$ cat src/rtl/alu_ctrl_seq_pkg.sv
// Shared types and encodings for the ALU control sequencer: FSM states,
// MIPS opcode/funct values, ALU func codes and the decoded-instruction bundle.
package alu_ctrl_seq_pkg;

  typedef enum logic [2:0] {
    S_IDLE      = 3'd0,
    S_DECODE    = 3'd1,
    S_EXECUTE   = 3'd2,
    S_WRITEBACK = 3'd3,
    S_HALT      = 3'd4
  } state_t;

  localparam logic [5:0] OP_RTYPE = 6'h00;
  localparam logic [5:0] OP_ADDI  = 6'h08;
  localparam logic [5:0] OP_ADDIU = 6'h09;
  localparam logic [5:0] FN_ADD   = 6'h20;
  localparam logic [5:0] FN_ADDU  = 6'h21;
  localparam logic [5:0] FN_SUB   = 6'h22;
  localparam logic [5:0] FN_SUBU  = 6'h23;

  // ALU func codes
  localparam logic [5:0] FUNC_PLUS  = 6'h20;
  localparam logic [5:0] FUNC_MINUS = 6'h22;

  typedef struct packed {
    logic [5:0]  func;
    logic        alu_src_b;
    logic [31:0] imm;
    logic [4:0]  rs;
    logic [4:0]  rt;
    logic [4:0]  wr;
    logic        illegal;
  } dec_t;

endpackage

$ cat src/rtl/alu_ctrl_seq_if.sv
// Instruction handshake plus the decoded control bus toward the ALU/register file.
interface alu_ctrl_seq_if;
  logic [31:0] instr;
  logic        instr_valid;
  logic        instr_ready;
  logic [5:0]  func;
  logic        alu_src_b;
  logic [31:0] imm;
  logic [4:0]  rs_addr;
  logic [4:0]  rt_addr;
  logic [4:0]  wr_addr;
  logic        reg_write;
  logic        illegal;
  logic        busy;

  modport master (
    output instr, instr_valid,
    input  instr_ready, func, alu_src_b, imm, rs_addr, rt_addr, wr_addr,
           reg_write, illegal, busy
  );

  modport slave (
    input  instr, instr_valid,
    output instr_ready, func, alu_src_b, imm, rs_addr, rt_addr, wr_addr,
           reg_write, illegal, busy
  );
endinterface

$ cat src/rtl/alu_ctrl_seq_insn_decode.sv
// Combinational MIPS decode of add/addu/sub/subu/addi/addiu into ALU controls;
// zero latency, no handshake.
module alu_ctrl_seq_insn_decode
  import alu_ctrl_seq_pkg::*;
(
  input  logic [31:0] instr,
  output dec_t        dec
);
  logic [5:0] opcode;
  logic [5:0] funct;

  assign opcode = instr[31:26];
  assign funct  = instr[5:0];

  always_comb begin
    dec           = '0;
    dec.rs        = instr[25:21];
    dec.rt        = instr[20:16];
    dec.imm       = {{16{instr[15]}}, instr[15:0]};
    dec.wr        = instr[15:11];
    dec.alu_src_b = 1'b0;
    dec.func      = 6'h00;
    dec.illegal   = 1'b0;
    // No overflow detection, so signed and unsigned forms decode identically
    if (opcode == OP_RTYPE && (funct == FN_ADD || funct == FN_ADDU)) begin
      dec.func = FUNC_PLUS;
    end else if (opcode == OP_RTYPE && (funct == FN_SUB || funct == FN_SUBU)) begin
      dec.func = FUNC_MINUS;
    end else if (opcode == OP_ADDI || opcode == OP_ADDIU) begin
      dec.func      = FUNC_PLUS;
      dec.alu_src_b = 1'b1;
      dec.wr        = instr[20:16];
    end else begin
      dec.illegal = 1'b1;
    end
  end
endmodule

$ cat src/rtl/alu_ctrl_seq.sv
// Multi-cycle ALU control sequencer: accept -> reg_write 3 cycles later, one instr per 4 cycles;
// instr_ready only in IDLE, so the source is stalled for the whole sequence.
module alu_ctrl_seq
  import alu_ctrl_seq_pkg::*;
#(
  parameter bit HALT_ON_ILLEGAL = 1'b1
) (
  input  logic         clk,
  input  logic         rst,
  alu_ctrl_seq_if.slave bus
);
  state_t      state;
  state_t      state_nxt;
  logic [31:0] instr_q;
  dec_t        dec;
  logic        accept;
  logic [5:0]  func_q;
  logic        alu_src_b_q;
  logic [31:0] imm_q;
  logic [4:0]  rs_q;
  logic [4:0]  rt_q;
  logic [4:0]  wr_q;
  logic        illegal_q;
  logic        ready_c;
  logic        busy_c;
  logic        reg_write_c;

  alu_ctrl_seq_insn_decode u_decode (
    .instr (instr_q),
    .dec   (dec)
  );

  always_ff @(posedge clk) begin
    if (rst) state <= S_IDLE;
    else     state <= state_nxt;
  end

  always_comb begin
    state_nxt   = state;
    accept      = 1'b0;
    ready_c     = 1'b0;
    busy_c      = 1'b1;
    reg_write_c = 1'b0;
    case (state)
      S_IDLE: begin
        ready_c = 1'b1;
        busy_c  = 1'b0;
        if (bus.instr_valid) begin
          accept    = 1'b1;
          state_nxt = S_DECODE;
        end
      end
      S_DECODE: begin
        if (dec.illegal) state_nxt = HALT_ON_ILLEGAL ? S_HALT : S_IDLE;
        else             state_nxt = S_EXECUTE;
      end
      S_EXECUTE:   state_nxt = S_WRITEBACK;
      S_WRITEBACK: begin
        // r0 is hardwired zero; suppress the strobe rather than write it
        reg_write_c = (wr_q != 5'd0);
        state_nxt   = S_IDLE;
      end
      S_HALT:      state_nxt = S_HALT;
      default:     state_nxt = S_IDLE;
    endcase
  end

  always_ff @(posedge clk) begin
    if (rst) begin
      instr_q     <= '0;
      func_q      <= '0;
      alu_src_b_q <= 1'b0;
      imm_q       <= '0;
      rs_q        <= '0;
      rt_q        <= '0;
      wr_q        <= '0;
      illegal_q   <= 1'b0;
    end else begin
      if (accept) begin
        instr_q   <= bus.instr;
        illegal_q <= 1'b0;
      end
      if (state == S_DECODE) begin
        func_q      <= dec.func;
        alu_src_b_q <= dec.alu_src_b;
        imm_q       <= dec.imm;
        rs_q        <= dec.rs;
        rt_q        <= dec.rt;
        wr_q        <= dec.wr;
        illegal_q   <= dec.illegal;
      end
      // Only func idles at zero; operand selects and addresses keep their last value
      if (state == S_WRITEBACK) func_q <= '0;
    end
  end

  assign bus.instr_ready = ready_c;
  assign bus.busy        = busy_c;
  assign bus.reg_write   = reg_write_c;
  assign bus.func        = func_q;
  assign bus.alu_src_b   = alu_src_b_q;
  assign bus.imm         = imm_q;
  assign bus.rs_addr     = rs_q;
  assign bus.rt_addr     = rt_q;
  assign bus.wr_addr     = wr_q;
  assign bus.illegal     = illegal_q;
endmodule

$ cat src/flat_wrapper.sv
// flat-port wrapper written by rule: the top's interface ports become plain ports
module alu_ctrl_seq_flat import alu_ctrl_seq_pkg::*;
#(
  parameter bit HALT_ON_ILLEGAL = 1'b1
)
  (clk, rst, bus_instr, bus_instr_valid, bus_instr_ready, bus_func, bus_alu_src_b, bus_imm, bus_rs_addr, bus_rt_addr, bus_wr_addr, bus_reg_write, bus_illegal, bus_busy);
  alu_ctrl_seq_if bus_i ();
  input  logic clk;
  input  logic rst;
  input wire logic [$bits(bus_i.instr)-1:0] bus_instr;
  input wire logic [$bits(bus_i.instr_valid)-1:0] bus_instr_valid;
  output wire logic [$bits(bus_i.instr_ready)-1:0] bus_instr_ready;
  output wire logic [$bits(bus_i.func)-1:0] bus_func;
  output wire logic [$bits(bus_i.alu_src_b)-1:0] bus_alu_src_b;
  output wire logic [$bits(bus_i.imm)-1:0] bus_imm;
  output wire logic [$bits(bus_i.rs_addr)-1:0] bus_rs_addr;
  output wire logic [$bits(bus_i.rt_addr)-1:0] bus_rt_addr;
  output wire logic [$bits(bus_i.wr_addr)-1:0] bus_wr_addr;
  output wire logic [$bits(bus_i.reg_write)-1:0] bus_reg_write;
  output wire logic [$bits(bus_i.illegal)-1:0] bus_illegal;
  output wire logic [$bits(bus_i.busy)-1:0] bus_busy;
  assign bus_i.instr = bus_instr;
  assign bus_i.instr_valid = bus_instr_valid;
  assign bus_instr_ready = bus_i.instr_ready;
  assign bus_func = bus_i.func;
  assign bus_alu_src_b = bus_i.alu_src_b;
  assign bus_imm = bus_i.imm;
  assign bus_rs_addr = bus_i.rs_addr;
  assign bus_rt_addr = bus_i.rt_addr;
  assign bus_wr_addr = bus_i.wr_addr;
  assign bus_reg_write = bus_i.reg_write;
  assign bus_illegal = bus_i.illegal;
  assign bus_busy = bus_i.busy;
  alu_ctrl_seq #(.HALT_ON_ILLEGAL(HALT_ON_ILLEGAL)) u_core (.clk(clk), .rst(rst), .bus(bus_i));
endmodule
$ cat config.mk
export PLATFORM = ihp-sg13g2
export DESIGN_NAME = alu_ctrl_seq_flat
export DESIGN_NICKNAME = d
export VERILOG_FILES = /design/src/rtl/alu_ctrl_seq_pkg.sv /design/src/rtl/alu_ctrl_seq_if.sv /design/src/rtl/alu_ctrl_seq_insn_decode.sv /design/src/rtl/alu_ctrl_seq.sv /design/src/flat_wrapper.sv
export SDC_FILE = /design/constraint.sdc
export NUM_CORES = 1
export LEC_CHECK = 0
export BUFFER_PORTS_ARGS = -buffer_cell sg13g2_buf_2
export CAP_MARGIN = 5
export CELL_PAD_IN_SITES_DETAIL_PLACEMENT = 0
export CELL_PAD_IN_SITES_GLOBAL_PLACEMENT = 1
export CORE_ASPECT_RATIO = 0.6
export CORE_MARGIN = 22
export CORE_UTILIZATION = 40
export CTS_CLUSTER_DIAMETER = 60
export DETAILED_ROUTE_END_ITERATION = 8
export GPL_ROUTABILITY_DRIVEN = 0
export HOLD_SLACK_MARGIN = 0.03
export PLACE_DENSITY = 0.75
export SLEW_MARGIN = 25
export SYNTH_ARGS = -nofsm -noshare
export SYNTH_HDL_FRONTEND = slang
export SYNTH_HIERARCHICAL = 1
export SYNTH_SLANG_ARGS = --single-unit
$ cat constraint.sdc
create_clock -name clk -period 1.7 [get_ports clk]
set_input_delay 0.34 -clock clk [delete_from_list [all_inputs] [get_ports clk]]
set_output_delay 0.34 -clock clk [all_outputs]
set_load 0.005 [all_outputs]
==> metrics.cfg, run 1 <==
[critical_path]
end_kind=output port
crit_slowest_cell=nand2b_1
start_kind=flip-flop
crit_buf_inv=1
path_cells=nand2b_1 -> nor3_1 -> buf_2
worstPathArrival_ns=1.06
ff2ff_path_depth=5
cp_max_fo=8
critPathKind=flip-flop to output port
worst-endpoint-required_ns=1.36
timing.rr.start=u_core/state[0]$_SDFFE_PP0P_
cpLargestDelayFamily=simple AND/OR/NAND/NOR gates
slowest_delay_ns=0.26
cp-startpoint=u_core/state[0]$_SDFFE_PP0P_
worst-path-stages=3

[cells_and_area]
stdcell_count=660
multi_input_area_um2=3000
stdcell_area_um2=10200
nNetsFinal=691
regArea_um2=4410
syn_to_final_growth_pct=23.7
drive_gt1_share_pct=18.6
n_antenna_cell=0
fillCellCount=1202

[flow_run]
drv_cap=0

[timing]
drv_fanout=1
final.setup_skew_ns=0.00437
fmax_mhz=716
relSlewSlack_pct=83.1
tightest_slew_ns=0.424
timing.final.crit_share_pct=82.1
maxSlewViolCount=0
hold_viol_final=0
rsz0062_at_grt=false
finalSetupViolCount=0
setup-tns-final_ns=0
period_needed_ns=1.40

[die]
core_um2=20300
die_height_um=155
tap_cells=0
dieArea_um2=35700
rows=29
die-width_um=230
pin_count=93
start_util_pct=40.8

[global_route]
grt_overflow=0
grtUsageTotal_pct=6.42
use_metal4_pct=0
grt_pass1_wl_um=25700
grt_pass1_vias=3835
antenna_found_initial=0
grt_most_used_layer=Metal2
grt_max_degree=17
use_metal3_pct=11.0
metal2_usage_pct=15.1

[logic_synthesis]
syn_area_per_cell_um2=17.4
syn_inst=477
yosysSeqAreaShare_pct=53.3
ys_warn_count=5
synth.distinct_cells=25
ys_seq_elements=90
synth_area_um2=8280

[clock_tree]
cts.sinks=90
cts_htree_levels=4
cts_buffer_depth=2
hold_buffers=0
clk_pin_slew_worst_paths_ns=0.03
cts_tree=done
cts_resized=0
numCtsBuffers=17
postCtsSetupRepairBufs=0
clockRootBuffer=buf_8
clock_latency_ns=0.30

[drt]
wl_um=16600
antenna_left=0
vias=3512
drc=0
drt-initial-drc-count=132
wire_per_inst_um=25.2
drtPass1Iterations=4
via_per_inst=5.32

[pwr]
finalPower_mw=5.56
p_per_area_nw_per_um2=543
p_leak_nw=678
ir_drop_uv=7700

[placed_design]
placed_cell_area_um2=9460
port_buffers=92
hpwl_um=13200
dp_cells=637

[status]
violations=max-fanout violations
run_status=complete, but fails checks

[worst_hold_path]
hp-start=bus_instr_valid
hold_class=primary input to flip-flop
holdPathStages=3

-- flip-flops by register name (all words and copies together) (netlist names) --
name / count
u_core/state: 3
u_core/bus.rt_addr: 5
u_core/bus.imm: 32
u_core/bus.illegal: 1
u_core/bus.wr_addr: 5
u_core/bus.rs_addr: 5
u_core/bus.func: 6
u_core/bus.alu_src_b: 1
u_core/instr_q: 32
-- area by class of cell --
class | instances | share of cell area, %
tie cells | 94 | 6.66
clock buffers | 17 | 7.32
multi-input cells | 293 | 29.3
clock inverters | 6 | 0.319
inverters | 4 | 0.213
repair buffers | 156 | 13.1
flip-flops and latches | 90 | 43.1
-- final timing paths --
check	slack, ns	to
max	0.30	bus_reg_write
max reg2reg	0.38	u_core/bus.imm[2]$_SDFFE_PP0P_
min reg2reg	0.30	u_core/bus.func[3]$_SDFFE_PP0P_
min	0.25	u_core/state[0]$_SDFFE_PP0P_
-- cell families after synthesis --
logic type / after synthesis / synth area share (%)
buffers and inverters: 92 / 10.3
and+or+nand+nor: 149 / 16.5
AOI/OAI and AO/OA: 107 / 11.7
muxes: 37 / 8.11
other: 2 / 0.175
DFF: 90 / 53.3
-- power breakdown --
part / switching, mW / total [mW] / internal [mW]
registers: 0.0458 / 3.04 / 3.00
clock network: 0.671 / 2.09 / 1.42
logic: 0.213 / 0.422 / 0.209
-- cell usage in the layout, fill, tap and decap left out, types with 3 or more instances in the layout --
master	synthesis	routed
a21oi_1	57	57
buf_1	71	53
buf_16	3	16
buf_2	8	101
dfrbpq_1	90	90
inv_1	4	10
mux2_1	37	37
nand2_1	8	8
nand3_1	55	55
nor2_1	3	3
nor2b_1	68	68
nor3_1	4	4
o21ai_1	50	50
tiehi	1	90
tielo	1	4
-- cells in the mapped netlist (all sizes together) --
cell type / number / share of area (%)
nand2b: 2 / 0.22
nor2b: 68 / 7.5
mux2: 37 / 8.1
o21ai: 50 / 5.5
nor4: 3 / 0.53
inv: 4 / 0.26
nor3: 5 / 0.64
nand3: 55 / 6.0
nor2: 3 / 0.26
dfrbpq: 90 / 53
nand2: 9 / 0.83
tielo: 1 / 0.088
tiehi: 1 / 0.088
or4: 1 / 0.18
a21oi: 57 / 6.2
buf: 88 / 10
and2: 2 / 0.22
or2: 1 / 0.11
-- metal layers --
metal	share of wire [%]	wire [um]
Metal3	48	7930
Metal5	0	0
Metal2	52	8630
Metal4	0.49	82
-- metrics by stage --
step / hold WS [ns] / util [%] / setup WS, ns
2_1_floorplan: 0.278 / - / 0.707
3_5_place_dp: 0.288 / 46.6 / 0.407
3_3_place_gp: 0.286 / 46.6 / 0.438
6_report: 0.249 / 50.4 / 0.304
5_1_grt: 0.252 / 50.4 / 0.172
4_1_cts: 0.238 / 50.4 / 0.285
-- worst min-delay path: cells and delay by family --
| family | cells | cell delay [ns] |
|---|---|---|
| simple gates | 2 | 0.10 |
| buf+inv | 1 | 0.07 |
Power figures use the tool's default switching activity.
==> run 2, diff against run 1 <==
PLACE_DENSITY = 0.78   (was 0.75)
clock period = 1.18 ns   (was 1.7 ns; I/O delays follow)
==> metrics.cfg, run 2 (synthesized netlist as in run 1, its figures left out) <==
[status]
run_status=complete, but fails checks  ; unchanged
violations=max-fanout violations  ; unchanged

[timing]
finalSetupViolCount=0  ; unchanged
setup-tns-final_ns=0  ; unchanged
timing.final.crit_share_pct=97.4
rsz0062_at_grt=true  ; was false
tightest_slew_ns=0.195  ; was 0.424 ns
drv_fanout=1  ; unchanged
period_needed_ns=1.15
relSlewSlack_pct=92.2  ; was 83.1%
fmax_mhz=870
maxSlewViolCount=0  ; unchanged
final.setup_skew_ns=0.00936  ; was 0.00437 ns
hold_viol_final=0  ; unchanged

[die]
pin_count=93  ; unchanged
dieArea_um2=35700  ; unchanged
die-width_um=230  ; unchanged
tap_cells=0  ; unchanged
die_height_um=155  ; unchanged
core_um2=20300  ; unchanged
start_util_pct=40.8  ; unchanged
rows=29  ; unchanged

[critical_path]
worstPathArrival_ns=0.91  ; was 1.06 ns
cp-startpoint=u_core/state[2]$_SDFFE_PP0P_  ; was u_core/state[0]$_SDFFE_PP0P_
cpLargestDelayFamily=simple AND/OR/NAND/NOR gates  ; unchanged
crit_buf_inv=2  ; was 1
regToRegSetupSlack_ns=0.06  ; was 0.38 ns
cp_max_fo=5  ; was 8
rr_endpoint=u_core/bus.alu_src_b$_SDFFE_PP0P_  ; was u_core/bus.imm[2]$_SDFFE_PP0P_
critPathKind=flip-flop to output port  ; unchanged
path_cells=nand2b_2 -> buf_8 -> nor3_2 -> buf_2  ; was nand2b_1 -> nor3_1 -> buf_2
crit_slowest_cell=dfrbpq_2  ; was nand2b_1
timing.rr.start=u_core/state[0]$_SDFFE_PP0P_  ; unchanged
endpoint=bus_reg_write  ; unchanged
worst-endpoint-required_ns=0.94  ; was 1.36 ns
start_kind=flip-flop  ; unchanged
end_kind=output port  ; unchanged
worst-path-stages=4  ; was 3
slowest_delay_ns=0.20  ; was 0.26 ns
ff2ff_path_depth=7  ; was 5

[global_route]
antenna_found_initial=0  ; unchanged
grt_overflow=0  ; unchanged
grt_pass1_vias=4006  ; was 3835
grt_pass1_wl_um=26600  ; was 25700 um
grtUsageTotal_pct=6.59  ; was 6.42%
grt_max_degree=17  ; unchanged

[cells_and_area]
regArea_um2=4420  ; was 4410 um^2
n_antenna_cell=0  ; unchanged
drive_gt1_share_pct=21.5  ; was 18.6%
final_common_cell=buf_2  ; unchanged
stdcell_area_um2=10500  ; was 10200 um^2
stdcell_count=678  ; was 660
nNetsFinal=709  ; was 691
multi_input_area_um2=3030  ; was 3000 um^2
final_cell_mix=buf_2, tiehi, dfrbpq_1, nor2b_1, buf_1  ; was buf_2, dfrbpq_1, tiehi, nor2b_1, a21oi_1
fin_util_pct=51.8  ; was 50.4%
syn_to_final_growth_pct=27.1  ; was 23.7%
fillCellCount=1166  ; was 1202

[clock_tree]
cts.sinks=90  ; unchanged
clockRootBuffer=buf_8  ; unchanged
clock_latency_ns=0.30  ; about the same
cts_htree_levels=4  ; unchanged
cts_buffer_depth=2  ; unchanged
cts_tree=done  ; unchanged
numCtsBuffers=17  ; unchanged
clk_pin_slew_worst_paths_ns=0.03  ; about the same
hold_buffers=0  ; unchanged

[placed_design]
port_buffers=92  ; unchanged
hpwl_um=13400  ; was 13200 um
dp_cells=647  ; was 637
placed_cell_area_um2=9620  ; was 9460 um^2

[drt]
vias=3617  ; was 3512
drtPass1Iterations=4  ; unchanged
wire_per_inst_um=25.2  ; about the same
drt-initial-drc-count=142  ; was 132
wl_um=17100  ; was 16600 um
via_per_inst=5.33  ; was 5.32
antenna_left=0  ; unchanged
drc=0  ; unchanged

[worst_hold_path]
hold_class=primary input to flip-flop  ; unchanged

[pwr]
p_per_area_nw_per_um2=765  ; was 543 nW/um^2
p_leak_nw=670  ; was 678 nW
ir_drop_uv=8770  ; was 7700 uV
finalPower_mw=8.05  ; was 5.56 mW

[flow_run]
drv_cap=0  ; unchanged

run 2: cell types whose count changed in the layout (fill, tap and decap cells not counted), sizes merged:
| cell | change |
|---|---|
| buf | +18 |
run 2: worst min-delay path by stage:
| stage | start | end | slack (ns) | cells after the start |
|---|---|---|---|---|
| final | bus_instr_valid | u_core/state[0]$_SDFFE_PP0P_ | 0.15 | 3 |
| after global routing | bus_instr[10] | u_core/instr_q[10]$_SDFFE_PP0P_ | 0.16 | 3 |
| after CTS | bus_instr_valid | u_core/state[0]$_SDFFE_PP0P_ | 0.12 | 3 |
| after detailed placement | u_core/bus.func[4]$_SDFFE_PP0P_ | u_core/bus.func[4]$_SDFFE_PP0P_ | 0.29 | 2 |
| after global placement | u_core/bus.func[0]$_SDFFE_PP0P_ | u_core/bus.func[0]$_SDFFE_PP0P_ | 0.29 | 2 |
| after floorplan | u_core/bus.func[5]$_SDFFE_PP0P_ | u_core/bus.func[5]$_SDFFE_PP0P_ | 0.28 | 2 |
run 2: what timing repair did:
item                                    4_1_cts  5_1_grt
endpoints found under the setup margin        1       29
resized for setup                             5       14
setup buffers                                 5        4
pin swaps                                     0        3
run 2: final cells by class:
class | instances | area share (%)
repair buffers | 174 | 15.1
clock inverters | 6 | 0.310
clock buffers | 17 | 7.12
flip-flops and latches | 90 | 42.0
inverters | 4 | 0.207
tie cells | 94 | 6.48
multi-input cells | 293 | 28.8
run 2: per-layer routing:
layer | wire length [um] | track usage [%] | vias to the layer above | share of wire (%)
Metal1 | - | - | 1953 | -
Metal2 | 9080 | 15.7 | 1625 | 53
Metal3 | 7820 | 11.1 | 37 | 46
Metal4 | 183 | 0.0878 | 2 | 1.1
Metal5 | 3 | 0 | - | 0.018
run 2: report_power, final:
| part | switching, mW | internal (mW) |
|---|---|---|
| registers | 0.0672 | 4.32 |
| logic | 0.319 | 0.345 |
| clock network | 0.954 | 2.04 |
run 2: through the flow:
step	hold WS, ns	setup slack [ns]
finish	0.152	0.0302
global route	0.163	-0.0239
CTS	0.123	0.0102
detailed placement	0.289	0.106
global placement	0.285	0.126
floorplan	0.278	0.249
run 2: worst min-delay path: cells and delay by family:
kind                   cells  cell delay [ns]
buffers and inverters      1             0.07
and+or+nand+nor            2             0.10
==> run 3, diff against run 2 <==
--- a/config.mk
+++ b/config.mk
@@ -6,5 +6,4 @@
 export NUM_CORES = 1
 export LEC_CHECK = 0
-export BUFFER_PORTS_ARGS = -buffer_cell sg13g2_buf_2
 export CAP_MARGIN = 5
 export CELL_PAD_IN_SITES_DETAIL_PLACEMENT = 0
@@ -15,7 +14,8 @@
 export CTS_CLUSTER_DIAMETER = 60
 export DETAILED_ROUTE_END_ITERATION = 8
+export DONT_BUFFER_PORTS = 1
 export GPL_ROUTABILITY_DRIVEN = 0
 export HOLD_SLACK_MARGIN = 0.03
-export PLACE_DENSITY = 0.78
+export PLACE_DENSITY = 0.71
 export SLEW_MARGIN = 25
 export SYNTH_ARGS = -nofsm -noshare
==> constraint.sdc (replaced) <==
create_clock -name clk -period 1.18 [get_ports clk]
set_input_delay 0.177 -clock clk [delete_from_list [all_inputs] [get_ports clk]]
set_output_delay 0.177 -clock clk [all_outputs]
set_load 0.005 [all_outputs]
==> metrics.cfg, run 3 (synthesized netlist as in run 1, its figures left out) <==
[cells_and_area]
final_cell_mix=tiehi, dfrbpq_1, nor2b_1, a21oi_1, nand3_1  ; was buf_2, tiehi, dfrbpq_1, nor2b_1, buf_1
n_antenna_cell=0  ; unchanged
drive_gt1_share_pct=8.73  ; was 21.5%
stdcell_count=561  ; was 678
fin_util_pct=47.0  ; was 51.8%
nNetsFinal=592  ; was 709
final_common_cell=tiehi  ; was buf_2
syn_to_final_growth_pct=15.4  ; was 27.1%
stdcell_area_um2=9550  ; was 10500 um^2
regArea_um2=4410  ; was 4420 um^2
fillCellCount=1212  ; was 1166
multi_input_area_um2=3010  ; was 3030 um^2

[critical_path]
slowest_delay_ns=0.22  ; was 0.20 ns
end_kind=output port  ; unchanged
path_cells=nor4_1 -> nor2b_1 -> nor3_1 -> buf_2  ; was nand2b_2 -> buf_8 -> nor3_2 -> buf_2
critPathKind=flip-flop to output port  ; unchanged
cp-startpoint=u_core/bus.wr_addr[1]$_SDFFE_PP0P_  ; was u_core/state[2]$_SDFFE_PP0P_
timing.rr.start=u_core/state[0]$_SDFFE_PP0P_  ; unchanged
start_kind=flip-flop  ; unchanged
cp_max_fo=3  ; was 5
worst-endpoint-required_ns=1.00  ; was 0.94 ns
worstPathArrival_ns=0.98  ; was 0.91 ns
crit_slowest_cell=dfrbpq_1  ; was dfrbpq_2

[timing]
rsz0062_at_grt=true  ; unchanged
period_needed_ns=1.15  ; about the same
fmax_mhz=867  ; was 870 MHz
setup-tns-final_ns=0  ; unchanged
finalSetupViolCount=0  ; unchanged
holdWs_ns=0.0438  ; was 0.152 ns
maxSlewViolCount=0  ; unchanged
drv_fanout=2  ; was 1
final.setup_skew_ns=0.00369  ; was 0.00936 ns
tightest_slew_ns=0.201  ; was 0.195 ns
hold_viol_final=0  ; unchanged
worst_slack_ns=0.0261  ; was 0.0302 ns
timing.final.crit_share_pct=97.8  ; was 97.4%
relSlewSlack_pct=92.0  ; was 92.2%

[clock_tree]
clockRootBuffer=buf_8  ; unchanged
cts_tree=done  ; unchanged
clock_latency_ns=0.30  ; about the same
clk_pin_slew_worst_paths_ns=0.03  ; about the same
cts.sinks=90  ; unchanged
cts_htree_levels=4  ; unchanged
cts_buffer_depth=2  ; unchanged
numCtsBuffers=17  ; unchanged

[die]
dieArea_um2=35700  ; unchanged
rows=29  ; unchanged
tap_cells=0  ; unchanged
die-width_um=230  ; unchanged
start_util_pct=40.8  ; unchanged
pin_count=93  ; unchanged
core_um2=20300  ; unchanged
die_height_um=155  ; unchanged

[placed_design]
placed_cell_area_um2=8610  ; was 9620 um^2
pre_cts_ws_ns=0.0307  ; was 0.106 ns
hpwl_um=12200  ; was 13400 um
dp_cells=529  ; was 647
port_buffers=0  ; was 92

[global_route]
grtUsageTotal_pct=6.20  ; was 6.59%
grt_max_degree=123  ; was 17
grt_overflow=0  ; unchanged
grt_pass1_vias=3340  ; was 4006
grt_pass1_wl_um=24300  ; was 26600 um
antenna_found_initial=0  ; unchanged

[drt]
wire_per_inst_um=29.6  ; was 25.2 um
wl_um=16600  ; was 17100 um
drt-initial-drc-count=123  ; was 142
drtPass1Iterations=4  ; unchanged
antenna_left=0  ; unchanged
vias=3239  ; was 3617
via_per_inst=5.77  ; was 5.33
drc=0  ; unchanged

[worst_hold_path]
hold_class=primary input to flip-flop  ; unchanged
hp-start=rst  ; was bus_instr_valid

[status]
run_status=complete, but fails checks  ; unchanged
violations=max-fanout violations  ; unchanged

[flow_run]
drv_cap=0  ; unchanged

[pwr]
p_leak_nw=719  ; was 670 nW
p_per_area_nw_per_um2=833  ; was 765 nW/um^2
finalPower_mw=7.95  ; was 8.05 mW
ir_drop_uv=26800  ; was 8770 uV

[run 3: final timing paths]
| path | endpoint | slack [ns] | depth (start not counted) |
|---|---|---|---|
| hold / removal | u_core/instr_q[2]$_SDFFE_PP0P_ | 0.04 | 2 |
| hold reg to reg | u_core/bus.rs_addr[3]$_SDFFE_PP0P_ | 0.30 | 2 |
| setup reg to reg | u_core/bus.imm[18]$_SDFFE_PP0P_ | 0.09 | 5 |
| setup / recovery | bus_reg_write | 0.03 | 4 |
[run 3: where the power goes]
group          switching [mW]  total, mW  internal [mW]
clock network           0.955       3.00           2.04
registers              0.0779       4.40           4.32
logic                   0.267      0.556          0.288
[run 3: final cells by class]
cell class | instances | share of cell area, %
sequential | 90 | 46.2
timing repair buffer | 57 | 6.71
multi-input combinational | 293 | 31.5
tie | 94 | 7.14
inverter | 4 | 0.228
clock inverter | 6 | 0.342
clock buffer | 17 | 7.85
[run 3: what timing repair did]
| action | 4_1_cts | 5_1_grt |
|---|---|---|
| pin swaps | 1 | 1 |
| setup endpoints to repair | 2 | 2 |
| gates resized for setup | 2 | 3 |
| setup buffers | 3 | 2 |
| hold buffers | 2 | 2 |
| endpoints found under the hold margin | 58 | 52 |
| cloned | 0 | 0 |
[run 3: worst max-delay path, delay by kind of cell (launching register included)]
family	cells	cell delay, ns
and+or+nand+nor	3	0.36
DFF	1	0.22
buffers and inverters	1	0.10
[run 3: layer usage]
metal,vias up,GRT usage (%),routed length (um)
Metal5,-,0,0
Metal4,0,0,127
Metal3,37,10.3,7740
Metal2,1481,15.0,8720
Metal1,1721,-,-
